--- src/rtl/instr_decode_stage.sv ---
// Decode stage between instruction fetch and execute for the 9-bit CPU family.
// Splits each instruction into opcode and operand, fuses litl/lith pairs into
// one literal, applies seth bank prefixes and latches the func/done halt.
// A litl followed by anything other than lith is emitted on its own, and the
// following instruction is parked in a one-entry replay slot until the output
// register frees up.
module instr_decode_stage #(
    parameter int OPC_W   = 5,
    parameter int ARG_W   = 4,
    parameter int INSTR_W = 9,
    parameter int BANKS   = 2,
    parameter int LIT_W   = 8,
    localparam int BANK_W = (BANKS > 1) ? $clog2(BANKS) : 1
) (
    input  logic                    clk,
    input  logic                    rst_n,
    input  logic                    in_valid,
    output logic                    in_ready,
    input  logic [INSTR_W-1:0]      in_instr,
    input  logic                    flush,
    output logic                    out_valid,
    input  logic                    out_ready,
    output logic [OPC_W-1:0]        out_op,
    output logic [ARG_W+BANK_W-1:0] out_reg,
    output logic [LIT_W-1:0]        out_lit,
    output logic                    out_fused,
    output logic                    halted
);

    // Parameter sanity: field layout and bank encoding must be consistent.
    if (INSTR_W != OPC_W + ARG_W) begin : g_bad_instr_w
        $error("instr_decode_stage: INSTR_W must equal OPC_W + ARG_W");
    end
    if (LIT_W != 2 * ARG_W) begin : g_bad_lit_w
        $error("instr_decode_stage: LIT_W must equal 2 * ARG_W");
    end
    if ((BANKS < 1) || ((BANKS & (BANKS - 1)) != 0)) begin : g_bad_banks
        $error("instr_decode_stage: BANKS must be a power of two and >= 1");
    end
    if (BANK_W > ARG_W) begin : g_bad_bank_w
        $error("instr_decode_stage: bank index does not fit in the operand field");
    end

    localparam logic [OPC_W-1:0] OPC_LITL = OPC_W'(0);
    localparam logic [OPC_W-1:0] OPC_LITH = OPC_W'(1);
    localparam logic [OPC_W-1:0] OPC_SETH = OPC_W'(25);
    localparam logic [OPC_W-1:0] OPC_FUNC = OPC_W'(31);

    typedef enum logic [1:0] {
        ST_IDLE   = 2'd0,
        ST_HELD   = 2'd1,
        ST_REPLAY = 2'd2
    } state_t;

    state_t                    state_q, state_d;
    logic [ARG_W-1:0]          held_q, held_d;
    logic [INSTR_W-1:0]        replay_q, replay_d;
    logic [BANK_W-1:0]         bank_q, bank_d;
    logic                      halted_q, halted_d;
    logic                      out_valid_q, out_valid_d;
    logic [OPC_W-1:0]          out_op_q, out_op_d;
    logic [ARG_W+BANK_W-1:0]   out_reg_q, out_reg_d;
    logic [LIT_W-1:0]          out_lit_q, out_lit_d;
    logic                      out_fused_q, out_fused_d;

    logic                      slot_free;
    logic                      accept;
    logic                      fresh_go;
    logic [INSTR_W-1:0]        fresh_instr;
    logic [OPC_W-1:0]          fresh_op;
    logic [ARG_W-1:0]          fresh_arg;
    logic [OPC_W-1:0]          in_op;
    logic [ARG_W-1:0]          in_arg;

    assign slot_free = !out_valid_q || out_ready;
    assign in_ready  = (state_q != ST_REPLAY) && !halted_q && slot_free;
    assign accept    = in_valid && in_ready && !flush;

    // Instruction decoded "as from IDLE": the parked one while replaying, else the fetched one.
    assign fresh_instr = (state_q == ST_REPLAY) ? replay_q : in_instr;
    assign fresh_op    = fresh_instr[INSTR_W-1 -: OPC_W];
    assign fresh_arg   = fresh_instr[ARG_W-1:0];
    assign in_op       = in_instr[INSTR_W-1 -: OPC_W];
    assign in_arg      = in_instr[ARG_W-1:0];

    // Next-state selection: flush, then replay drain, then newly accepted instruction.
    always_comb begin
        state_d     = state_q;
        held_d      = held_q;
        replay_d    = replay_q;
        bank_d      = bank_q;
        halted_d    = halted_q;
        out_valid_d = out_valid_q;
        out_op_d    = out_op_q;
        out_reg_d   = out_reg_q;
        out_lit_d   = out_lit_q;
        out_fused_d = out_fused_q;
        fresh_go    = 1'b0;

        if (out_valid_q && out_ready) begin
            out_valid_d = 1'b0;
        end

        if (flush) begin
            out_valid_d = 1'b0;
            state_d     = ST_IDLE;
        end else if ((state_q == ST_REPLAY) && slot_free) begin
            fresh_go = 1'b1;
        end else if (accept) begin
            case (state_q)
                ST_IDLE: fresh_go = 1'b1;
                ST_HELD: begin
                    out_valid_d = 1'b1;
                    if (in_op == OPC_LITH) begin
                        out_op_d    = OPC_LITH;
                        out_reg_d   = {bank_q, in_arg};
                        out_lit_d   = {in_arg, held_q};
                        out_fused_d = 1'b1;
                        state_d     = ST_IDLE;
                    end else begin
                        // The pending litl leaves alone; the newcomer is either
                        // the next held nibble or parked for replay.
                        out_op_d    = OPC_LITL;
                        out_reg_d   = {bank_q, held_q};
                        out_lit_d   = LIT_W'(held_q);
                        out_fused_d = 1'b0;
                        if (in_op == OPC_LITL) begin
                            held_d = in_arg;
                        end else begin
                            replay_d = in_instr;
                            state_d  = ST_REPLAY;
                        end
                    end
                end
                default: ;
            endcase
        end

        if (fresh_go) begin
            state_d = ST_IDLE;
            if (fresh_op == OPC_LITL) begin
                held_d  = fresh_arg;
                state_d = ST_HELD;
            end else if (fresh_op == OPC_SETH) begin
                bank_d = (BANKS > 1) ? fresh_arg[BANK_W-1:0] : '0;
            end else begin
                out_valid_d = 1'b1;
                out_op_d    = fresh_op;
                out_reg_d   = {bank_q, fresh_arg};
                out_lit_d   = LIT_W'(fresh_arg);
                out_fused_d = 1'b0;
                if ((fresh_op == OPC_FUNC) && (&fresh_arg)) begin
                    halted_d = 1'b1;
                end
            end
        end
    end

    // State and output registers; everything is dropped on reset.
    always_ff @(posedge clk or negedge rst_n) begin
        if (!rst_n) begin
            state_q     <= ST_IDLE;
            held_q      <= '0;
            replay_q    <= '0;
            bank_q      <= '0;
            halted_q    <= 1'b0;
            out_valid_q <= 1'b0;
            out_op_q    <= '0;
            out_reg_q   <= '0;
            out_lit_q   <= '0;
            out_fused_q <= 1'b0;
        end else begin
            state_q     <= state_d;
            held_q      <= held_d;
            replay_q    <= replay_d;
            bank_q      <= bank_d;
            halted_q    <= halted_d;
            out_valid_q <= out_valid_d;
            out_op_q    <= out_op_d;
            out_reg_q   <= out_reg_d;
            out_lit_q   <= out_lit_d;
            out_fused_q <= out_fused_d;
        end
    end

    assign out_valid = out_valid_q;
    assign out_op    = out_op_q;
    assign out_reg   = out_reg_q;
    assign out_lit   = out_lit_q;
    assign out_fused = out_fused_q;
    assign halted    = halted_q;

endmodule

--- config.mk ---
export PLATFORM = ihp-sg13g2
export DESIGN_NAME = instr_decode_stage
export DESIGN_NICKNAME = d
export VERILOG_FILES = /design/src/rtl/instr_decode_stage.sv
export SDC_FILE = /design/constraint.sdc
export NUM_CORES = 1
export LEC_CHECK = 0
export CAP_MARGIN = 10
export CORE_ASPECT_RATIO = 2
export CORE_MARGIN = 22
export CORE_UTILIZATION = 45
export CTS_BUF_LIST = sg13g2_buf_8
export CTS_CLUSTER_SIZE = 5
export DETAILED_ROUTE_END_ITERATION = 8
export DONT_BUFFER_PORTS = 1
export GPL_TIMING_DRIVEN = 0
export SETUP_SLACK_MARGIN = 0.02
export SYNTH_ARGS = -nofsm -noshare
export SYNTH_HDL_FRONTEND = slang
export SYNTH_SLANG_ARGS = --single-unit
--- constraint.sdc ---
create_clock -name clk -period 2 [get_ports clk]
set_input_delay 0.1 -clock clk [delete_from_list [all_inputs] [get_ports clk]]
set_output_delay 0.1 -clock clk [all_outputs]
set_load 0.01 [all_outputs]
After elaboration in Yosys (flattened, before gate mapping):

Index checks and enable logic that the tools add are counted.

* bits in registers: 37
* input bits: 14
* output and inout bits: 22
* word-level logic and storage cells: 106

* equal/unequal tests: 8
* muxes and demuxes: 61
* bitwise operators: 6
* reductions and logical operators: 21

Operators with widths (number)
* 2-to-1 mux 5 bit: 14
* 2-to-1 mux 8 bit: 8
* 2-to-1 mux 4 bit: 9
* 2-to-1 mux 1 bit: 22
* 2-to-1 mux 2 bit: 7
* AND reduction 4 bit: 3
* equality test 5 bit, second input constant: 2
* logical NOT 5 bit: 2
* 2-to-1 mux 9 bit: 1
* logical AND 1 bit: 7
* NOT 1 bit: 6
* AND reduction 6 bit: 1
* nonzero test 3 bit: 2
* equality test 5 x 1 -> 1 bit, second input constant: 1
* != test 4 bit, second input constant: 1
* logical NOT 1 bit: 3
* != test 3 bit, second input constant: 1
* AND reduction 3 bit: 1
* equality test 2 x 1 -> 1 bit, second input constant: 1
* equality test 2 bit, second input constant: 1
* logical NOT 2 bit: 1
* != test 2 bit, second input constant: 1
* logical OR 1 bit: 1

Logic depth before layout (Yosys ltp):

Gate-level depths: netlist of run 1.

* depth after elaboration: 11
* gate-level depth with buffers: 7
* mapped depth without buffers: 5

Least setup slack after synthesis of run 1:

OpenSTA, ideal clock, no wires.

* path type: flip-flop to flip-flop
* start: register state_q[1]
* end: register out_reg_q[4], in the netlist out_reg[4]
* setup time: 0.122 ns
* arrival time: 1.176 ns
* required time: 1.878 ns
* setup slack: 0.702 ns
* cell stages (with the launch flop): 8
* path buffers: 2
* period minus slack after synthesis: 1.298 ns
* path through: dfrbpq_1 > nor2b_2 > buf_8 > mux2_1 > mux2_2 > a221oi_1 > buf_2 > mux2_1

* cells in the longest elaborated chain, start to end: 11
* elaborated cells on any way between the ends: 23
* those cells by class: eq/ne (4); mux (12); reduce/logical (7)

Ends and longest elaborated chain
* from (decl): RTL line 55 `state_t state_q, state_d;`
* from (signal assigned): RTL line 173 `state_q <= state_d;`
* != test 2 bit: RTL line 76 `assign in_ready = (state_q != ST_REPLAY) && !halted_q && slot_free;`
* logical AND 1 bit (2 in series): RTL line 76
* logical AND 1 bit (2 in series): RTL line 77 `assign accept = in_valid && in_ready && !flush;`
* 2-to-1 mux 5 bit: RTL line 109 `end else if (accept) begin`
* 2-to-1 mux 5 bit: RTL line 107 `end else if ((state_q == ST_REPLAY) && slot_free) begin`
* 2-to-1 mux 5 bit: RTL line 104 `if (flush) begin`
* 2-to-1 mux 5 bit: RTL line 144 `end else if (fresh_op == OPC_SETH) begin`
* 2-to-1 mux 5 bit: RTL line 141 `if (fresh_op == OPC_LITL) begin`
* 2-to-1 mux 5 bit (*): RTL line 139 `if (fresh_go) begin`
* to (signal assigned): RTL line 180 `out_reg_q <= out_reg_d;`
* to (decl): RTL line 62 `logic [ARG_W+BANK_W-1:0] out_reg_q, out_reg_d;`

Mark *: on every way between the ends. The rest lies on a longest branch, timed or not.
A chain may end at the register's enable or synchronous reset.

Worst setup path in the final report of run 1:

Ends and elaborated chain as after synthesis.

==> impl_metrics.json, run 1 <==
{
  "grt_use_total_pct": 6.049,
  "syn_nets": 226,
  "ys_ff_latch": 37,
  "finalHoldViolCount": 0,
  "syn_area_per_cell_sq_um": 17.53,
  "clk_pin_slew_ps": 30,
  "hold_path.class": "in2reg",
  "cts.sinks": 37,
  "fin_nets": 246,
  "drive_gt1_share_pct": 6.867,
  "via_per_inst": 6.983,
  "final_cell_mix": "37 x dfrbpq_1, 33 x mux2_1, 19 x o21ai_1, 15 x buf_1, 14 x inv_1",
  "drc_errors": 0,
  "final_common_cell": "dfrbpq_1",
  "worst_r2r_endpoint": "out_reg[4]",
  "dpl.hpwl_microns": 5947,
  "drv_slew": 0,
  "io_pins": 36,
  "rr_startpoint": "state_q[1]",
  "synth_cell_types": 26,
  "place.port_buffers": 0,
  "antenna_found_initial": 0,
  "die_width_microns": 108.3,
  "nWellTaps": 0,
  "yosysSeqAreaShare_pct": 48.78,
  "worst_pin_slew_ps": 256.0,
  "syn-cell-area_sq_um": 3716,
  "post_drt_wl_per_cell_microns": 32.68,
  "grt_max_degree": 38,
  "reg2reg_slack_ps": 280,
  "timing.hold.ws_ps": 22.10,
  "grt_pass1_wl_microns": 11510,
  "drv_fanout": 0,
  "leakage_nw": 263.3,
  "first_iter_violations": 100,
  "die_h_microns": 172.5,
  "crit_fanout": 8,
  "tns_ps": 0,
  "area_growth_pct": 8.154,
  "setup_slack_ps": 280.9,
  "dieArea_sq_um": 18680,
  "post-place-ws_ps": 310.5,
  "irDropWorstVdd_mv": 2.782,
  "postCtsSetupBuffers": 0,
  "relSlewSlack_pct": 89.79,
  "rsz0062_at_grt": "false",
  "route.vias.total": 1627,
  "setup_viol": 0,
  "maxCapViolations": 0,
  "total_power_mw": 1.652,
  "worstSetupStartpointType": "register",
  "fmax_ghz": 0.5817,
  "fin_crit_sh_pct": 85.95,
  "num_antenna_cells": 0,
  "cts_resized": 0,
  "synthCells": 212,
  "row_count": 33,
  "h-tree-depth": 3,
  "ant_nets": 0,
  "clk_latency_ps": 170,
  "cts_buffers": 9,
  "fin_skew_ps": 3.715,
  "start_util_pct": 46.66,
  "r2r_cells": 8,
  "cts_hold_buf": 1,
  "hold_path_end": "out_valid",
  "grt_pass1_vias": 1576,
  "place.gp.congestion": 0.5044,
  "coreArea_sq_um": 7963,
  "wl_metal2_microns": 4581,
  "path_class": "reg2reg",
  "wl_metal3_microns": 2717,
  "cts_tree": "done",
  "status": "finished, final reports clean",
  "largest_register": "replay_q",
  "cts_root_buf": "buf_8",
  "grt_overflow_total": 0,
  "fin_crit_ps": 1719,
  "required_ps": 2060,
  "synth_warnings": 1,
  "wl_microns": 7615,
  "end_kind": "register",
  "cp_data_arrival_time_ps": 1770,
  "wl_metal4_microns": 315,
  "clockBufferDepth": 2,
  "largest_reg_flops": 9,
  "firstDrtPassIters": 4,
  "hold_depth": 1,
  "p_per_area_nw_per_um2": 411.0,
  "min_from": "flush"
}
-- metal layers --
metal,up-vias,global-route usage (%),share of wire (%)
Metal3,42,7.054,36
Metal2,761,18.90,60
Metal5,-,0,0
Metal1,824,-,-
Metal4,0,0.2151,4.1
-- power by group --
part | switching, mW | internal (mW)
Sequential | 0.0240 | 1.04
Combinational | 0.0237 | 0.0306
Clock | 0.202 | 0.334
Total | 0.250 | 1.40
-- worst max-delay path, cell delays in order, from the launching register on --
cell	delay (ps)
dfrbpq_1	210
nor2b_2	150
buf_8	100
buf_1	230
mux2_1	240
mux2_2	190
a221oi_1	140
buf_2	170
mux2_1	180
-- how the worst max path moves through the flow --
stage | startpoint | end | slack, ps | cells past startpoint
after floorplan | state_q[1] | out_reg[4] | 700 | 7
after global placement | state_q[1] | out_reg[4] | 570 | 7
after detailed placement | state_q[1] | out_reg[4] | 310 | 8
after CTS | state_q[1] | out_reg[4] | 300 | 8
after global routing | state_q[1] | out_lit[2] | 180 | 9
final | state_q[1] | out_reg[4] | 280 | 8
-- synthesized netlist by cell type (all sizes together) --
| cell | instances | share of area, % |
|---|---|---|
| dfrbpq | 37 | 49 |
| mux2 | 34 | 17 |
| o21ai | 19 | 4.6 |
| nor2 | 14 | 2.8 |
| nand2 | 13 | 2.5 |
| inv | 11 | 1.6 |
| and2 | 10 | 2.4 |
| buf | 10 | 2.5 |
| or2 | 9 | 2.2 |
| nand3 | 8 | 2.0 |
| a21oi | 7 | 1.7 |
| a22oi | 7 | 2.0 |
| nand4 | 7 | 2.1 |
| nor3 | 7 | 1.7 |
| a21o | 6 | 2.1 |
| nor2b | 4 | 1.1 |
| a221oi | 3 | 1.2 |
| nand2b | 3 | 0.73 |
| nand3b | 1 | 0.34 |
| nor4 | 1 | 0.59 |
| or4 | 1 | 0.39 |
-- cell families (layout without fill, tap and decap cells) --
group | after synthesis | count (layout) | synth area share [%]
compound gates | 42 | 42 | 11.61
simple gates | 78 | 78 | 18.85
buf+inv | 21 | 42 | 4.102
mux | 34 | 34 | 16.65
flops | 37 | 37 | 48.78
-- area by class of cell --
class | instances | area, sq um
buffer | 10 | 92.53
multi-input combinational | 154 | 1751
clock buffer | 9 | 212.3
timing repair buffer | 9 | 74.39
fill | 473 | 3945
inverter | 11 | 59.88
clock inverter | 3 | 16.33
sequential | 37 | 1813
-- per-stage QoR --
stage	utilization, %	instances	area (sq um)
finish	50.47	233	4019
global route	50.47	233	4019
CTS	50.47	233	4019
detailed placement	47.39	220	3774
global placement	46.66	212	3716
floorplan	-	212	3716
Note: power is estimated with default switching activity, not from simulation.
==> inputs of run 2 (changes only) <==
--- a/config.mk
+++ b/config.mk
@@ -5,11 +5,11 @@
 export SDC_FILE = /design/constraint.sdc
 export NUM_CORES = 1
 export LEC_CHECK = 0
+export ABC_AREA = 1
 export CAP_MARGIN = 10
 export CORE_ASPECT_RATIO = 2
 export CORE_MARGIN = 22
 export CORE_UTILIZATION = 45
-export CTS_BUF_LIST = sg13g2_buf_8
 export CTS_CLUSTER_SIZE = 5
 export DETAILED_ROUTE_END_ITERATION = 8
 export DONT_BUFFER_PORTS = 1
==> run 2 against run 1 <==
Global-route usage fell by 0.19 points. First-iteration DRC count is 30% lower. Non-clock buffer count increased by 17. Sequential power about the same. Area after synthesis shrank 5.0%. Clock-buffer cell count stayed put. Critical endpoint is now out_valid. Cell count increased by 19%. Critical path type unchanged. Core utilization up 2.2 points. Setup slack lost 80 ps. Final area fell by 1.1%. Clock skew rose by 6.4 ps.
==> impl_metrics.json, run 2 <==
{
  "status": "finished, final reports clean",
  "route.vias.total": 1652,
  "fin_crit_ps": 1799,
  "drv_fanout": 0,
  "post_drt_wl_per_cell_microns": 25.32,
  "rsz0062_at_grt": "false",
  "hold_depth": 2,
  "dpl.hpwl_microns": 5289,
  "dieArea_sq_um": 18050,
  "grt_use_total_pct": 5.863,
  "maxCapViolations": 0,
  "min_from": "in_instr[8]",
  "setup_slack_ps": 200.9,
  "setup_viol": 0,
  "fin_skew_ps": 10.10,
  "crit_chain": "inv_2, nor2_2, buf_8, buf_1, o21ai_1, nor2_1, nand3_1, nand3_1, buf_4, buf_8, buf_1, nand2_2, inv_1, o21ai_1",
  "leakage_nw": 239.9,
  "synth.most_common_cell": "nand2_1",
  "via_per_inst": 5.942,
  "cts_root_buf": "buf_4",
  "grt_pass1_vias": 1686,
  "post-place-ws_ps": 110.9,
  "largest_reg_flops": 9,
  "grt_pass1_wl_microns": 10860,
  "final_cell_mix": "70 x nand2_1, 37 x dfrbpq_1, 32 x nand3_1, 24 x inv_1, 21 x o21ai_1",
  "worstSetupStartpointType": "register",
  "synth_common_cells": "70 x nand2_1, 37 x dfrbpq_1, 32 x nand3_1",
  "coreArea_sq_um": 7548,
  "clk_latency_ps": 230,
  "crit_fanout": 8,
  "cpPeakStageDelay_ps": 230,
  "final_util_pct": 52.64,
  "hold_path_end": "replay_q[8]",
  "antenna_found_initial": 0,
  "ys_ff_latch": 37,
  "yosysSeqAreaShare_pct": 51.34,
  "first_iter_violations": 70,
  "area_growth_pct": 12.54,
  "clk_pin_slew_ps": 40,
  "required_ps": 2110,
  "drv_slew": 0,
  "clockBufferDepth": 2,
  "crit_slowest_cell": "dfrbpq_1",
  "die_h_microns": 169.3,
  "fillers": 449,
  "timing.hold.ws_ps": 16.21,
  "hold_path.class": "in2reg",
  "finish.instance_area_sq_um": 3974,
  "cts.sinks": 37,
  "cts_tree": "done",
  "irDropWorstVdd_mv": 3.002,
  "reg2reg_slack_ps": 200,
  "cp_data_arrival_time_ps": 1910,
  "firstDrtPassIters": 4,
  "wl_microns": 7038,
  "syn_nets": 252,
  "largest_register": "replay_q",
  "fin_crit_sh_pct": 89.96,
  "synth.area.top_cells": "dfrbpq_1 51%, nand2_1 14%, nand3_1 8.2%",
  "h-tree-depth": 3,
  "drc_errors": 0,
  "io_pins": 36,
  "worst_r2r_endpoint": "out_valid",
  "syn-cell-area_sq_um": 3531,
  "synthCells": 238,
  "num_antenna_cells": 0,
  "drive_gt1_share_pct": 11.15,
  "cts_buffers": 9,
  "place.port_buffers": 0,
  "place.gp.congestion": 0.4931,
  "row_count": 32,
  "nWellTaps": 0,
  "fmax_ghz": 0.5558,
  "place_area_sq_um": 3589,
  "path_class": "reg2reg",
  "syn_area_per_cell_sq_um": 14.84,
  "worst_pin_slew_ps": 237.1,
  "final_common_cell": "nand2_1",
  "synth_cell_types": 24,
  "end_kind": "register",
  "finalHoldViolCount": 0,
  "r2r_cells": 14,
  "tns_ps": 0,
  "start_util_pct": 46.78,
  "relSlewSlack_pct": 90.54,
  "die_width_microns": 106.6,
  "grt_overflow_total": 0,
  "p_per_area_nw_per_um2": 360.1,
  "fin_nets": 291,
  "grt_max_degree": 35,
  "rr_startpoint": "state_q[1]",
  "yosysTopAreaCell": "dfrbpq_1",
  "synth_top_area_share_pct": 51.34,
  "synth_warnings": 1,
  "synthFlopType": "dfrbpq_1",
  "ant_nets": 0
}
run 2: repair_timing:
action	in CTS	in global routing
setup endpoints to repair	0	10
hold buffers	10	0
setup buffers	0	5
endpoints found under the hold margin	42	0
gates resized for setup	0	1
run 2: final cells by class:
| cell class | count | area (sq um) | share of cell area, % |
|---|---|---|---|
| Timing Repair Buffer | 28 | 295.7 | 7.443 |
| Inverter | 23 | 132.5 | 3.333 |
| Clock buffer | 9 | 130.6 | 3.288 |
| Buffer | 8 | 127.0 | 3.196 |
| Clock inverter | 3 | 16.33 | 0.4110 |
| Multi-Input combinational cell | 170 | 1459 | 36.71 |
| Sequential cell | 37 | 1813 | 45.62 |
run 2: cell families after synthesis:
group / after synthesis / share of synthesized area (%)
buffers and inverters: 31 / 7.348
and+or+nand+nor: 139 / 32.37
AOI/OAI and AO/OA: 28 / 7.399
muxes: 3 / 1.542
DFF: 37 / 51.34
run 2: metal layers:
| layer | global-route usage (%) | vias up | wire length [microns] |
|---|---|---|---|
| Metal3 | 7.783 | 36 | 2632 |
| Metal1 | - | 885 | - |
| Metal2 | 16.56 | 731 | 4079 |
| Metal4 | 0.1898 | 0 | 326 |
| Metal5 | 0 | - | 0 |
run 2: critical path: cells and delay by family, from the launching register on:
kind | cells | cell delay [ps]
compound gates | 2 | 190
buf+inv | 7 | 750
flops | 1 | 230
simple gates | 5 | 520
run 2: where the power goes:
| part | switching (mW) | internal, mW | total [mW] |
|---|---|---|---|
| clock network | 0.173 | 0.169 | 0.343 |
| registers | 0.0112 | 1.02 | 1.03 |
| logic | 0.0312 | 0.0269 | 0.0581 |
run 2: through the flow:
stage | instances | power (mW)
finish | 278 | 1.431
detailed placement | 246 | 1.077
CTS | 268 | 1.440
global route | 278 | 1.479
global placement | 238 | 1.076
floorplan | 238 | 1.067
run 2: worst max-delay path by stage:
stage | slack (ps) | depth (start not counted) | to | from
after floorplan | 780 | 12 | out_reg[4] | state_q[1]
after global placement | 520 | 9 | held_q[2] | state_q[0]
after detailed placement | 110 | 13 | out_op[1] | state_q[0]
after CTS | 100 | 13 | out_op[1] | state_q[0]
after global routing | 30 | 14 | out_valid | state_q[1]
final | 200 | 14 | out_valid | state_q[1]
==> inputs of run 3 (changes only) <==
==> constraint.sdc (replaced) <==
create_clock -name clk -period 1.7 [get_ports clk]
set_input_delay 0.085 -clock clk [delete_from_list [all_inputs] [get_ports clk]]
set_output_delay 0.085 -clock clk [all_outputs]
set_load 0.01 [all_outputs]
==> run 3 against run 2 <==
Cell count up 0.72%. Sequential share of layout area is 0.57 points lower. Critical path depth unchanged. Routed wire length down 1.6%. Core utilization increased by 0.77 points. Largest power group unchanged. Critical path type unchanged. Setup slack worse by 48 ps. Total power increased by 18%.
==> impl_metrics.json, run 3 (synthesis results as in run 2) <==
{
  "grt_max_degree": 38,
  "irDropWorstVdd_mv": 3.609,
  "path_class": "reg2reg",
  "row_count": 32,
  "coreArea_sq_um": 7548,
  "fin_nets": 293,
  "p_sw_uw": 255.4,
  "cpPeakStageDelay_ps": 210,
  "route.vias.total": 1672,
  "clk_pin_slew_ps": 40,
  "fillers": 441,
  "end_kind": "register",
  "status": "finished, final reports clean",
  "grt_pass1_wl_microns": 10750,
  "final_common_cell": "nand2_1",
  "crit_fanout": 8,
  "required_ps": 1810,
  "drc_errors": 0,
  "clk_latency_ps": 230,
  "dpl.hpwl_microns": 5289,
  "leakage_nw": 238.7,
  "largest_register": "replay_q",
  "relSlewSlack_pct": 90.30,
  "multi_input_area_sq_um": 1459,
  "die_width_microns": 106.6,
  "combPwrFrac_pct": 4.2,
  "cts_root_buf": "buf_4",
  "antenna_found_initial": 0,
  "drive_gt1_share_pct": 14.64,
  "drv_fanout": 0,
  "rsz0062_at_grt": "true",
  "final_cell_mix": "70 x nand2_1, 35 x dfrbpq_1, 32 x nand3_1, 24 x inv_1, 21 x o21ai_1",
  "total_power_mw": 1.687,
  "cp_num_buf_inv": 8,
  "cp_top_family": "buffers and inverters",
  "num_antenna_cells": 0,
  "cts_buffers": 9,
  "grt_overflow_total": 0,
  "power_frac_seq_pct": 71.8,
  "place.port_buffers": 0,
  "ff_latch_area_sq_um": 1816,
  "fin_skew_ps": 9.891,
  "first_iter_violations": 84,
  "grt_pass1_vias": 1685,
  "finalHoldViolCount": 0,
  "worstSetupStartpointType": "register",
  "crit_slowest_cell": "dfrbpq_2",
  "area_growth_pct": 14.18,
  "maxCapViolations": 0,
  "largest_reg_flops": 9,
  "crit_chain": "inv_2, nor2_2, buf_8, buf_2, o21ai_1, buf_2, nand3_1, nand3_1, buf_4, buf_8, buf_4, nand2_2, inv_1, o21ai_1",
  "drv_slew": 0,
  "crit_path_start": "state_q[1]",
  "die_h_microns": 169.3,
  "intPower_mw": 1.431,
  "post_drt_wl_per_cell_microns": 24.72,
  "cts.sinks": 37,
  "min_from": "flush",
  "fmax_ghz": 0.6464,
  "io_pins": 36,
  "p_clk_share_pct": 24.0,
  "wl_metal2_microns": 3924,
  "dieArea_sq_um": 18050,
  "clockBufferDepth": 2,
  "cp_data_arrival_time_ps": 1660,
  "via_per_inst": 5.971,
  "rr_startpoint": "state_q[1]",
  "worst_pin_slew_ps": 243.1,
  "wl_microns": 6922,
  "ant_nets": 0,
  "firstDrtPassIters": 4,
  "h-tree-depth": 3,
  "p_per_area_nw_per_um2": 418.4,
  "final_util_pct": 53.41,
  "setup_viol": 0,
  "wl_metal4_microns": 365,
  "fin_crit_sh_pct": 91.01,
  "timing.hold.ws_ps": 14.12,
  "grt_use_total_pct": 5.762,
  "wl_metal3_microns": 2632,
  "nWellTaps": 0,
  "start_util_pct": 46.78,
  "cts_tree": "done",
  "switching_share_pct": 15.14,
  "place.gp.congestion": 0.4931,
  "fin_crit_ps": 1547,
  "hold_path.class": "in2reg"
}
==> run 3: cell count changes in the layout (fill, tap and decap cells not counted), sizes merged <==
cell         before  now
buf              35   36
dlygate4sd3      10   11
==> run 3: power groups by stage <==
| stage | Clock [mW] | Sequential, mW | Combinational, mW |
|---|---|---|---|
| floorplan | 0 | 1.22 | 0.0321 |
| global placement | 0 | 1.23 | 0.0377 |
| detailed placement | 0 | 1.23 | 0.0384 |
| CTS | 0.416 | 1.21 | 0.0656 |
| global route | 0.449 | 1.21 | 0.0803 |
| finish | 0.404 | 1.21 | 0.0709 |
==> run 3: layout make-up <==
type	count	area share [%]
sequential	37	45.05
multi-input combinational	170	36.18
clock buffer	9	3.240
buffer	8	3.150
inverter	23	3.285
clock inverter	3	0.4050
timing repair buffer	30	8.686
==> run 3: worst reg2reg max path: stages, from the launching register on <==
cell	delay, ps
dfrbpq_2	210
inv_2	40
nor2_2	50
buf_8	80
buf_2	110
o21ai_1	150
buf_2	120
nand3_1	130
nand3_1	80
buf_4	120
buf_8	80
buf_4	110
nand2_2	60
inv_1	40
o21ai_1	40
==> run 3: metrics by stage <==
| stage | setup TNS, ps | instances | setup WS [ps] | area, sq um |
|---|---|---|---|---|
| CTS | 0 | 272 | 47.99 | 3943 |
| global route | 0 | 280 | 7.490 | 4032 |
| detailed placement | -2906 | 246 | -189.1 | 3589 |
| floorplan | 0 | 238 | 479.9 | 3531 |
| global placement | 0 | 238 | 221.4 | 3531 |
| finish | 0 | 280 | 152.9 | 4032 |
==> run 3: final timing paths <==
check / endpoint / slack [ps] / cells after the start
hold reg to reg: replay_q[2] / 300 / 2
min in group asynchronous: out_valid / 510 / 2
max in group asynchronous: out_lit[0] / 880 / 3
setup / recovery: out_valid / 150 / 14
setup reg to reg: out_valid / 150 / 14
hold / removal: out_op[4] / 10 / 3
==> run 3: repair_timing <==
| action | in CTS | in global routing |
|---|---|---|
| hold endpoints to repair | 49 | 1 |
| resized for setup | 8 | 6 |
| pin swaps | 2 | 3 |
| hold buffers | 10 | 1 |
| setup endpoints to repair | 25 | 28 |
| setup buffers | 4 | 1 |
==> run 3: routing by layer <==
layer	vias up	share of wire (%)	GRT usage [%]
Metal5	-	0	0
Metal4	0	5.3	0.1898
Metal3	35	38	7.638
Metal2	751	57	16.29
Metal1	886	-	-
